<file path="config.mk">
export PLATFORM = asap7
export DESIGN_NAME = uart_tx_pio_bridge
export DESIGN_NICKNAME = d
export VERILOG_FILES = /design/src/rtl/uart_tx_pio_bridge.sv
export SDC_FILE = /design/constraint.sdc
export NUM_CORES = 1
export LEC_CHECK = 0
export BUFFER_PORTS_ARGS = -buffer_cell BUFx2_ASAP7_75t_R
export CORE_MARGIN = 1
export CORE_UTILIZATION = 61
export CORNER = BC
export CTS_BUF_LIST = BUFx4_ASAP7_75t_R BUFx8_ASAP7_75t_R BUFx16f_ASAP7_75t_R
export CTS_CLUSTER_DIAMETER = 30
export DETAILED_ROUTE_END_ITERATION = 12
export GPL_TIMING_DRIVEN = 0
export PLACE_DENSITY = 0.82
export SETUP_SLACK_MARGIN = 5.0
export SLEW_MARGIN = 20
export SYNTH_ARGS = -nofsm -noshare
export SYNTH_HDL_FRONTEND = slang
export SYNTH_SLANG_ARGS = --single-unit
</file>
<file path="constraint.sdc">
# times in ps, capacitances in fF
create_clock -name clk_clk -period 409 [get_ports clk_clk]
set_input_delay 40.9 -clock clk_clk [delete_from_list [all_inputs] [get_ports clk_clk]]
set_output_delay 40.9 -clock clk_clk [all_outputs]
set_load 1 [all_outputs]
</file>
<file path="src/rtl/uart_tx_pio_bridge.sv">
// UART transmitter fed from Nios PIO exports: toggle-handshake byte writes into a
// FIFO, serialized 8N1 LSB-first at a per-frame latched bit period.
module uart_tx_pio_bridge #(
    parameter int FIFO_DEPTH = 16,
    parameter int DIV_MIN    = 4
) (
    input  logic        clk_clk,
    input  logic        reset_reset,
    input  logic [31:0] pio_out,
    input  logic [15:0] divisor,
    output logic [31:0] pio_in,
    output logic        txd
);
    localparam int AW = $clog2(FIFO_DEPTH);
    localparam int LW = AW + 1;

    typedef enum logic [1:0] {IDLE, START, DATA, STOP} state_t;

    state_t        state;
    state_t        state_next;

    logic [7:0]    mem [FIFO_DEPTH];
    logic [LW-1:0] wr_cnt;
    logic [LW-1:0] rd_cnt;
    logic [LW-1:0] level;
    logic          full;
    logic          empty;
    logic          overflow;
    logic          prev_toggle;

    logic [7:0]    shreg;
    logic [15:0]   bit_period;
    logic [15:0]   cnt;
    logic [15:0]   div_clamped;
    logic [2:0]    bit_idx;
    logic          busy;

    logic [7:0]    wr_data;
    logic          wr_toggle;
    logic          flush;
    logic          enable;
    logic          write_evt;
    logic          push;
    logic          pop;
    logic          cnt_zero;
    logic          unused_pio_bits;

    assign wr_data         = pio_out[7:0];
    assign wr_toggle       = pio_out[8];
    assign flush           = pio_out[9];
    assign enable          = pio_out[10];
    assign unused_pio_bits = ^pio_out[31:11];

    assign level       = wr_cnt - rd_cnt;
    assign full        = (level == LW'(FIFO_DEPTH));
    assign empty       = (level == '0);
    assign cnt_zero    = (cnt == 16'd0);
    assign div_clamped = (divisor < 16'(DIV_MIN)) ? 16'(DIV_MIN) : divisor;

    // A frame may only start from IDLE or at the very end of a stop bit.
    assign write_evt = (wr_toggle != prev_toggle) && !flush;
    assign pop       = enable && !empty && !flush &&
                       ((state == IDLE) || ((state == STOP) && cnt_zero));
    assign push      = write_evt && (!full || pop);

    always_ff @(posedge clk_clk) begin
        if (reset_reset) begin
            wr_cnt      <= '0;
            rd_cnt      <= '0;
            overflow    <= 1'b0;
            prev_toggle <= wr_toggle;
        end else begin
            prev_toggle <= wr_toggle;
            if (flush) begin
                wr_cnt   <= '0;
                rd_cnt   <= '0;
                overflow <= 1'b0;
            end else begin
                if (push)
                    wr_cnt <= wr_cnt + LW'(1);
                if (pop)
                    rd_cnt <= rd_cnt + LW'(1);
                if (write_evt && full && !pop)
                    overflow <= 1'b1;
            end
        end
    end

    // NOTE: storage is not reset; the counters alone define which entries are valid.
    always_ff @(posedge clk_clk) begin
        if (push)
            mem[wr_cnt[AW-1:0]] <= wr_data;
    end

    always_ff @(posedge clk_clk) begin
        if (reset_reset)
            state <= IDLE;
        else
            state <= state_next;
    end

    always_comb begin
        state_next = state;
        unique case (state)
            IDLE:  if (pop) state_next = START;
            START: if (cnt_zero) state_next = DATA;
            DATA:  if (cnt_zero && (bit_idx == 3'd7)) state_next = STOP;
            STOP:  if (cnt_zero) state_next = pop ? START : IDLE;
            default: state_next = IDLE;
        endcase
    end

    // Bit period is captured at pop so a divisor change only affects later frames.
    always_ff @(posedge clk_clk) begin
        if (reset_reset) begin
            cnt        <= 16'd0;
            bit_period <= 16'(DIV_MIN);
            shreg      <= 8'd0;
            bit_idx    <= 3'd0;
        end else if (pop) begin
            shreg      <= mem[rd_cnt[AW-1:0]];
            bit_period <= div_clamped;
            cnt        <= div_clamped - 16'd1;
            bit_idx    <= 3'd0;
        end else if (state != IDLE) begin
            if (cnt_zero) begin
                cnt <= bit_period - 16'd1;
                if (state == START) begin
                    bit_idx <= 3'd0;
                end else if ((state == DATA) && (bit_idx != 3'd7)) begin
                    shreg   <= shreg >> 1;
                    bit_idx <= bit_idx + 3'd1;
                end
            end else begin
                cnt <= cnt - 16'd1;
            end
        end
    end

    always_comb begin
        txd  = 1'b1;
        busy = (state != IDLE);
        unique case (state)
            START:   txd = 1'b0;
            DATA:    txd = shreg[0];
            default: txd = 1'b1;
        endcase
    end

    // The ack toggle is exactly the last sampled write toggle.
    always_comb begin
        pio_in      = 32'd0;
        pio_in[7:0] = 8'(level);
        pio_in[8]   = full;
        pio_in[9]   = empty;
        pio_in[10]  = busy;
        pio_in[11]  = overflow;
        pio_in[16]  = prev_toggle;
    end

endmodule
</file>
# --- Word level (Yosys, flattened, before mapping) ---
# Memories as Yosys holds them, arrays and structs flattened. A register that Yosys moved wholly into a read port is not among the register bits.
# Cells that the tools add are included.
classes:
  n_addsub: 7
  magnitude_cmp: 1
  n_eq_ne: 12
  n_mux: 22
  n_reduce_logical: 29
ops:
  columns: ["operator", "count"]
  rows:
  - ["2-to-1 mux 16 bit", 4]
  - ["subtractor 16 x 1 -> 16 bit, second input constant", 3]
  - ["2-to-1 mux 8 bit", 5]
  - ["logical NOT 16 bit", 1]
  - ["less-than comparator 16 x 3 -> 1 bit, second input constant", 1]
  - ["adder 5 x 1 -> 5 bit, second input constant", 2]
  - ["logical AND 1 bit", 10]
  - ["inequality test 2 bit, second input constant", 5]
  - ["nonzero test 2 bit", 5]
  - ["2-to-1 mux 2 bit", 4]
  - ["2-to-1 mux 4 bit", 2]
  - ["one-hot mux 2 bit (4 select lines)", 1]
  - ["AND reduction 4 bit", 2]
  - ["2-to-1 mux 3 bit", 2]
  - ["== test 5 bit, second input constant", 1]
  - ["logical NOT 5 bit", 1]
  - ["subtractor 5 bit", 1]
  - ["== test 2 bit, second input constant", 2]
  - ["logical NOT 1 bit", 4]
  - ["OR reduction 2 bit", 2]
  - ["adder 3 x 1 -> 3 bit, second input constant", 1]
  - ["== test 3 bit, second input constant", 1]
  - ["2-to-1 mux 1 bit", 3]
  - ["inequality test 3 bit, second input constant", 1]
  - ["other kinds (6)", 7]
word_totals:
  ff_bits: 57
  ram_bits: 128
  output_inout_bits: 33
  elab_cells: 81
  memories: 1
mem_list:
  columns: ["name", "depth", "width", "rd", "rd_clocked_by_memory_dff", "write_ports", "line_no", "text"]
  rows:
  - ["mem", 16, 8, 1, 1, 1, "22", "logic [7:0] mem [FIFO_DEPTH];"]

# --- Logic depth before layout (Yosys ltp) ---
# Gate-level depths: netlist of the first run.
logic_depth:
  depth_word: 10
  ltp_mapped: 16
  depth_no_buf: 13

# --- Worst setup path before layout of the first run ---
# OpenSTA, ideal clock, no wires.
synth_path:
  path_kind: "reg2reg"
  startpoint: "reg rd_cnt[0]"
  endpoint: "reg cnt[15]"
  arrival_time_ps: 323.1
  required_ps: 393.8
  path_slack_ps: 70.8
  stages_incl_launch_ff: 16
  period_less_slack_ps: 338.2
  path_cell_list: "DFFHQNx1 INVx1 AND2x2 FAx1 INVx1 MAJx2 MAJx2 XOR2x2 INVx3 OAI21x1 BUFx6f AO21x2 BUFx6f AND4x2 AND3x1 OA31x2"
synth_between:
  elab_chain_cells: 7
synth_rtl:
  columns: ["item", "line_no", "text"]
  rows:
  - ["start, declared", "24", "logic [LW-1:0] rd_cnt;"]
  - ["start signal, assigned", "82", "rd_cnt <= rd_cnt + LW'(1);"]
  - ["subtractor 5 bit (*)", "54", "assign level = wr_cnt - rd_cnt;"]
  - ["logical NOT 5 bit (*)", "56", "assign empty = (level == '0);"]
  - ["logical NOT 1 bit (*)", "62", "assign pop = enable && !empty && !flush &&"]
  - ["logical AND 1 bit (*) (3 in series)", "62", null]
  - ["2-to-1 mux 16 bit or nonzero test 2 bit (tied branches)", null, null]
  - ["end signal, assigned", "123", "cnt <= div_clamped - 16'd1;"]
  - ["end signal, assigned", "127", "cnt <= bit_period - 16'd1;"]
  - ["end signal, assigned", "135", "cnt <= cnt - 16'd1;"]
  - ["end, declared", "33", "logic [15:0] cnt;"]
# Every way passes the cells marked *; elsewhere a longest branch is shown, timed or not.
# A chain may end at the register's enable or synchronous reset.

# --- Final worst setup path of the first run ---
layout_path:
  startpoint: "reg rd_cnt[0]"
  endpoint: "out pio_in[9]"
layout_between:
  elab_chain_cells: 2
layout_rtl:
  columns: ["item", "line_no", "text"]
  rows:
  - ["subtractor 5 bit", "54", null]
  - ["logical NOT 5 bit", "56", null]
  - ["end, declared", "11", "output logic [31:0] pio_in,"]
# Every way passes these cells.

==> results of run 1 <==
## cell families (layout without fill, tap and decap cells)
| group | after synthesis | in the layout |
|---|---|---|
| AOI/OAI and AO/OA | 367 | 367 |
| xor gates and xnor gates | 23 | 23 |
| adders and majority gates | 3 | 3 |
| buffers and inverters | 220 | 334 |
| DFF | 189 | 189 |
| other | 1 | 22 |
| and+or+nand+nor | 353 | 353 |
## area by class of cell
cell class              instances  area (um2)
plain buffers                 112        9.20
clock buffers                  20        5.90
clock inverters                11        2.23
fillers                      1161        69.0
inverters                     108        4.88
multi-input cells             746        76.1
flip-flops and latches        189        55.1
well taps                     112        3.27
tie cells                      22       0.962
repair buffers                 83        6.05
## state kept, by name, indices dropped and copies added (netlist names), named ones only
name	count
wr_cnt	5
cnt	16
bit_idx	3
shreg	8
mem	128
bit_period	16
rd_cnt	5
state	2
prev_toggle	1
overflow	1
## path summary, 6_finish.rpt
kind                                        startpoint                    end  slack [ps]  cells after the start
worst max-delay path            rd_cnt[0]$_SDFFE_PP0P_              pio_in[9]          21                     12
worst min-delay path                        pio_out[0]    mem[9][0]$_DFFE_PP_           2                      4
worst max register to register  rd_cnt[0]$_SDFFE_PP0P_    mem[7][7]$_DFFE_PP_          44                     14
worst min register to register   overflow$_SDFFE_PP0P_  overflow$_SDFFE_PP0P_          38                      1
## synthesized netlist by cell type (15+ instances only)
master and n:
AND2x2 35, AND3x1 54, AO21x1 96, AOI211x1 15, AOI21x1 23, BUFx2 81
BUFx3 18, DFFHQNx1 189, INVx1 102, NAND2x1 165, NOR2x1 25, OA211x2 93
OA21x2 126, OR3x1 33
## through the flow
step / power, W / util, % / hold WS (ps)
floorplan: 0.00121 / - / 31.7
global placement: 0.00126 / 65.5 / 36.1
detailed placement: 0.00127 / 65.5 / 38.5
CTS: 0.00203 / 70.3 / 0.443
global route: 0.00207 / 70.4 / 0.646
finish: 0.00203 / 70.4 / 2.37
## routing by layer
layer  track usage (%)  up-vias  part of all wire (%)
M5                2.91        0                   2.4
M7                   0        -                     0
M4                3.32       86                    12
M6                   0        0                     0
M3                26.9      785                    50
M2                30.2     5817                    36
M1                   -     4107                     -
## repair_timing
item,4_1_cts,5_1_grt
endpoints found under the setup margin,0,0
hold buffers,44,1
hold endpoints to repair,69,1
## cells in the final DEF (no fill, tap or decap), types with 3 or more instances in the layout
cell type / n
AND2x2: 35
AND3x1: 54
AND4x1: 13
AO21x1: 96
AOI211x1: 15
AOI21x1: 23
BUFx16f: 17
BUFx2: 164
BUFx3: 18
BUFx4f: 6
BUFx6f: 7
CKINVDCx6p67: 3
DFFHQNx1: 189
INVx1: 102
INVx2: 4
INVx3: 4
NAND2x1: 165
NAND2x2: 7
NAND3x1: 3
NOR2x1: 25
OA211x2: 93
OA21x2: 126
OA31x2: 5
OAI21x1: 4
OR2x2: 4
OR3x1: 33
OR4x1: 6
TIELOx1: 22
XNOR2x2: 9
XOR2x2: 10
## power groups by stage
stage / Sequential (W) / Combinational [W] / Clock (W)
CTS: 0.000776 / 0.000480 / 0.000769
detailed placement: 0.000798 / 0.000469 / 0
floorplan: 0.000795 / 0.000418 / 0
finish: 0.000775 / 0.000486 / 0.000772
global route: 0.000776 / 0.000499 / 0.000792
global placement: 0.000798 / 0.000466 / 0
## tightest hold or removal path, cell delays in order
cell    delay (ps)
BUFx2           10
BUFx2           18
AND3x1          13
AO21x1          13
==> reports/results.txt, run 1 <==
Root buffer selected by CTS: BUFx4
Compound-gate portion of the synthesized area: 27.4%
Worst Path Class, Setup: register to primary output
Share of layout cells above drive strength 1: 41.2%
Number of buffers and inverters on the critical path: 6
CTS clock-pin slew for the worst setup and hold paths: 16 ps
Clock sink count: 189
Number of max-slew violations in the final report: 0
Critical Path Source Type: register
Largest stage delay on the critical path: 53 ps
Wire length on M2: 1170 um
Number of non-filler instances in the completed layout: 1403
Placed cell area: 152 um2
Final Hold Viols: 0
Post-synth cell types: 43
Sequential element share of the synthesized area: 37.9%
Worst hold path type: input pin to register
Global-route wire length before repair: 4970 um
Number of nets with antenna violations after routing: 0
Cell breakdown of the critical path: INVx1, AND2x2, FAx1, INVx1, MAJx2, MAJx2, XOR2x2, INVx3, BUFx3, NOR2x1, BUFx2, BUFx2
M4 WL: 397 um
Cell types with the largest area share after synthesis: DFFHQNx1, NAND2x1, OA21x2
GRT Total Usage: 13.0%
Post-route cell area: 164 um2
Post-route DRC: 0
Pwr/cell area: 12400 mW/mm2
Part of the total power dissipated in combinational logic: 23.9%
Tightest Pin Transition: 81.5 ps
Seq pwr share: 38.1%
Synth Warn #: 1
IO Port Bufs: 38
Die Ht: 17.4 um
Final worst path period share: 94.9%
Cells after Synth: 1156
Total number of nets in the final design: 1330
Placement-stage worst setup slack: 44.3 ps
Switching Fraction: 28.5%
Post-CTS Setup Inserts: 0
Latest clock arrival within the worst-skew pair: 82 ps
WP data required: 368 ps
Cell family with the largest share of critical-path delay: buffers and inverters
Internal power: 0.00145 W
Data arrival at the endpoint of the critical path: 347 ps
Number of max-cap violations: 0
Number of setup violations in the final report: 0
Post-cts gate resize count: 0
Post-layout worst setup margin: 20.8 ps
GR Overflow Total: 0
Most used DFF post-synth: DFFHQNx1
I/O pin total: 83
Adder-cell area share of the yosys netlist: 0.321%
CTS tree: done
Synth top area share: 37.9%
Avg Synthesized Cell Area: 0.126 um2
RSZ-0062 raised after global routing: false
H-tree depth: 4
Relative slew slack: 74.5%
Vias per inst: 7.69
Number of diodes: 0
Initial core utilization: 62.5%
Largest voltage drop on the vdd net: 6.80 mV
Net Sw Power: 0.000580 W
Number of CTS-inserted buffers: 17
# rows: 56
RD Place Congestion: 0.618
Worst-case clock skew: 7.77 ps
XOR/XNOR Fraction of Synth Area: 2.58%
Post-synthesis share of cell area spent on and, or, nand and nor gates: 22.1%
Post-synth ARST share: 0%
Final wirelength: 3270 um
Total Neg Setup Slack: 0 ps
Buffer levels on the longest clock path: 2
Number of global-route vias before repair: 9587
Cell total after placement: 1327
Upper clock frequency limit: 2580 MHz
Post-DP HPWL: 2310 um
Area inside the core boundary: 233 um2
Cell taking the most area after synthesis: DFFHQNx1
Die X-Extent: 17.4 um
Critical path capture point type: primary output
Syn-to-layout area delta: 12.6%
Number of vias in the routed layout: 10795
Cell Area, Synth: 145 um2
Number of detailed-routing iterations run before antenna repair: 4
Post-detailed-route wirelength per cell: 2.33 um
Proportion of power drawn by the clock network: 38.0%
Area enclosed by the die boundary: 304 um2
Combinational family with the most area after synthesis: compound AO/OA/AOI/OAI gates
Pin count of the biggest net entering global routing: 18
Cell with the largest stage delay on the worst path: DFFHQNx1
Starting DRC count in detailed routing: 266
Leakage Power: 118 nW
Count of state elements after synthesis: 189
Routed M3 length: 1630 um
Outcome: finished, final reports clean
Maximum net fanout on the critical path: 10
Time the final worst path needs with I/O delays and setup: 388 ps
Note: power is estimated with default switching activity, not from simulation.
==> inputs of run 2 (changes only) <==
Settings changed: REMOVE_ABC_BUFFERS from default to 1.
==> run 2 against run 1 <==
Cell area decreased by 3.6%. Register-to-register slack got worse by 30 ps. Sequential share of layout area increased by 1.3 points. Global-route usage decreased by 2.2 points. Non-clock buffer count decreased by 103. Flip-flop and latch count unchanged. Core utilization decreased by 2.6 points. Largest power group is now the clock network.
==> reports/results.txt, run 2 (same netlist as run 1, synthesis figures left out) <==
Outcome: finished, final reports clean
Tightest Pin Transition: 143 ps (+61.1 ps)
GRT Total Usage: 10.8% (-2.2 points)
Syn-to-layout area delta: 8.54%
Area enclosed by the die boundary: 304 um2 (unchanged)
H-tree depth: 4 (unchanged)
Die Ht: 17.4 um (unchanged)
Starting DRC count in detailed routing: 237 (-11%)
Largest voltage drop on the vdd net: 6.18 mV (-9.0%)
Fill cell count: 1162 (+0.086%)
GR Overflow Total: 0 (unchanged)
M4 Use GR: 2.03% (-1.3 points)
Switching Fraction: 28.8% (+0.25 points)
Cell with the largest stage delay on the worst path: DFFHQNx2
Global-route wire length before repair: 4310 um (-13%)
Latest clock arrival within the worst-skew pair: 84 ps (+2 ps)
Die X-Extent: 17.4 um (unchanged)
Share of layout cells above drive strength 1: 37.0% (-4.2 points)
Buffer levels on the longest clock path: 2 (unchanged)
Most frequent standard cell in the layout excluding fill and tap cells: DFFHQNx1
Pwr/cell area: 13000 mW/mm2 (+4.5%)
WP data required: 478 ps (+110 ps)
Largest stage delay on the critical path: 56 ps (+3 ps)
Number of global-route vias before repair: 9046 (-5.6%)
CTS tree: done
Cell breakdown of the critical path: AND2x2, FAx1, INVx1, MAJx2, MAJx2, XOR2x2, INVx3, OAI21x1, BUFx10, BUFx12, AO21x2, AND4x2, AND3x1, OA31x2
Post-route DRC: 0 (unchanged)
Critical path capture point type: register
M2 Track Usage GR: 24.6% (-5.6 points)
Busiest layer in global routing: M2
Final wirelength: 2700 um (-17%)
Post-DP HPWL: 1750 um (-24%)
Maximum net fanout on the critical path: 20 (+10)
Number of diodes: 0 (unchanged)
Time the final worst path needs with I/O delays and setup: 394 ps (+6.02 ps)
Number of max-cap violations: 0 (unchanged)
Final Hold Viols: 0 (unchanged)
Worst Path Class, Setup: register to register
Number of nets with antenna violations after routing: 0 (unchanged)
Upper clock frequency limit: 2540 MHz (-1.5%)
Number of CTS-inserted buffers: 17 (unchanged)
Number of max-slew violations in the final report: 0 (unchanged)
CTS clock-pin slew for the worst setup and hold paths: 18 ps (+2 ps)
Seq pwr share: 37.8% (-0.3 points)
Leakage Power: 112 nW (-4.7%)
Initial core utilization: 62.5% (unchanged)
Final worst path period share: 96.4% (+1.5 points)
Number of vias in the routed layout: 9956 (-7.8%)
Number of detailed-routing iterations run before antenna repair: 4 (unchanged)
Part of the total power dissipated in combinational logic: 22.2% (-1.7 points)
Net Sw Power: 0.000589 W (+1.6%)
Hold slack final: 0.926 ps (-1.44 ps)
M3 Track Usage GR: 23.5% (-3.4 points)
Most used cells in the layout excluding fill and tap cells: DFFHQNx1, NAND2x1, OA21x2
RD Place Congestion: 0.549 (-11%)
Data arrival at the endpoint of the critical path: 464 ps (+116 ps)
Worst-case clock skew: 11.5 ps (+3.75 ps)
Total number of nets in the final design: 1227 (-7.7%)
Number of setup violations in the final report: 0 (unchanged)
Proportion of power drawn by the clock network: 39.9% (+1.9 points)
Internal power: 0.00146 W (+0.31%)
Vias per inst: 7.65 (-0.54%)
Root buffer selected by CTS: BUFx4
Layout Utilization: 67.8% (-2.6 points)
Most common cell on crit path: MAJx2
Clock sink count: 189 (unchanged)
Pin count of the biggest net entering global routing: 37 (+19)
Post-detailed-route wirelength per cell: 2.08 um (-11%)
RSZ-0062 raised after global routing: true
IO Port Bufs: 39 (+2.6%)
Area inside the core boundary: 233 um2 (unchanged)
I/O pin total: 83 (unchanged)
Critical Path Source Type: register
Relative slew slack: 55.4% (-19 points)
Worst hold path type: input pin to register
# rows: 56 (unchanged)
Largest register FFs: 128 (unchanged)
-- run 2: cell types whose count changed in the layout (fill, tap and decap cells not counted), sizes merged --
cell	previous run	this run
BUF	215	113
CKINVDC	5	7
INV	114	112
-- run 2: per-layer routing --
metal / part of all wire (%) / wire length, um
M7: 0 / 0
M6: 0 / 0
M5: 2.1 / 57
M4: 8.0 / 215
M3: 53 / 1420
M2: 37 / 1010
-- run 2: cell type report --
type | instances | area (um2) | area share, %
Sequential cell | 189 | 55.2 | 35.0
Tap cell | 112 | 3.27 | 2.07
Timing Repair Buffer | 92 | 8.11 | 5.14
Clock buffer | 21 | 6.15 | 3.90
Tie cell | 22 | 0.962 | 0.610
Clock inverter | 11 | 2.89 | 1.83
Inverter | 108 | 4.88 | 3.10
Multi-Input combinational cell | 746 | 76.3 | 48.4
-- run 2: power by group through the flow --
stage | Sequential (W) | Combinational (W) | Clock, W
after floorplan | 0.000797 | 0.000382 | 0
after global routing | 0.000776 | 0.000472 | 0.000840
after global placement | 0.000800 | 0.000433 | 0
after detailed placement | 0.000799 | 0.000438 | 0
after CTS | 0.000775 | 0.000449 | 0.000819
final | 0.000775 | 0.000455 | 0.000818
-- run 2: per-stage QoR --
stage	setup slack (ps)	power [W]	cells	area, um2	TNS, ps
6_report	14.8	0.00205	1301	158	0
4_1_cts	7.00	0.00204	1293	157	0
5_1_grt	3.69	0.00209	1301	158	0
3_3_place_gp	-192	0.00123	1216	143	-4259
3_5_place_dp	-38.7	0.00124	1223	145	-1220
2_1_floorplan	-74.0	0.00118	1065	137	-1142
-- run 2: critical path, delay by kind of cell, from the launching register on --
family / cells / cell delay [ps]
simple gates: 3 / 79
buf+inv: 4 / 76
fa+ha+maj: 3 / 67
compound gates: 3 / 62
flops: 1 / 56
xor+xnor: 1 / 31
-- run 2: worst paths after layout --
| check | slack (ps) | cells past startpoint | end | start |
|---|---|---|---|---|
| max reg2reg | 15 | 14 | cnt[15]$_SDFFE_PP0P_ | wr_cnt[0]$_SDFFE_PP0P_ |
| max | 15 | 14 | cnt[15]$_SDFFE_PP0P_ | wr_cnt[0]$_SDFFE_PP0P_ |
| min reg2reg | 37 | 1 | overflow$_SDFFE_PP0P_ | overflow$_SDFFE_PP0P_ |
| min | 0.9 | 5 | bit_period[15]$_SDFFE_PP0P_ | divisor[15] |
-- run 2: repair_timing --
| item | CTS | global route |
|---|---|---|
| endpoints found under the hold margin | 116 | 4 |
| setup endpoints to repair | 62 | 31 |
| setup buffers | 1 | 6 |
| pin swaps | 2 | 1 |
| hold buffers | 37 | 2 |
| gates resized for setup | 4 | 4 |
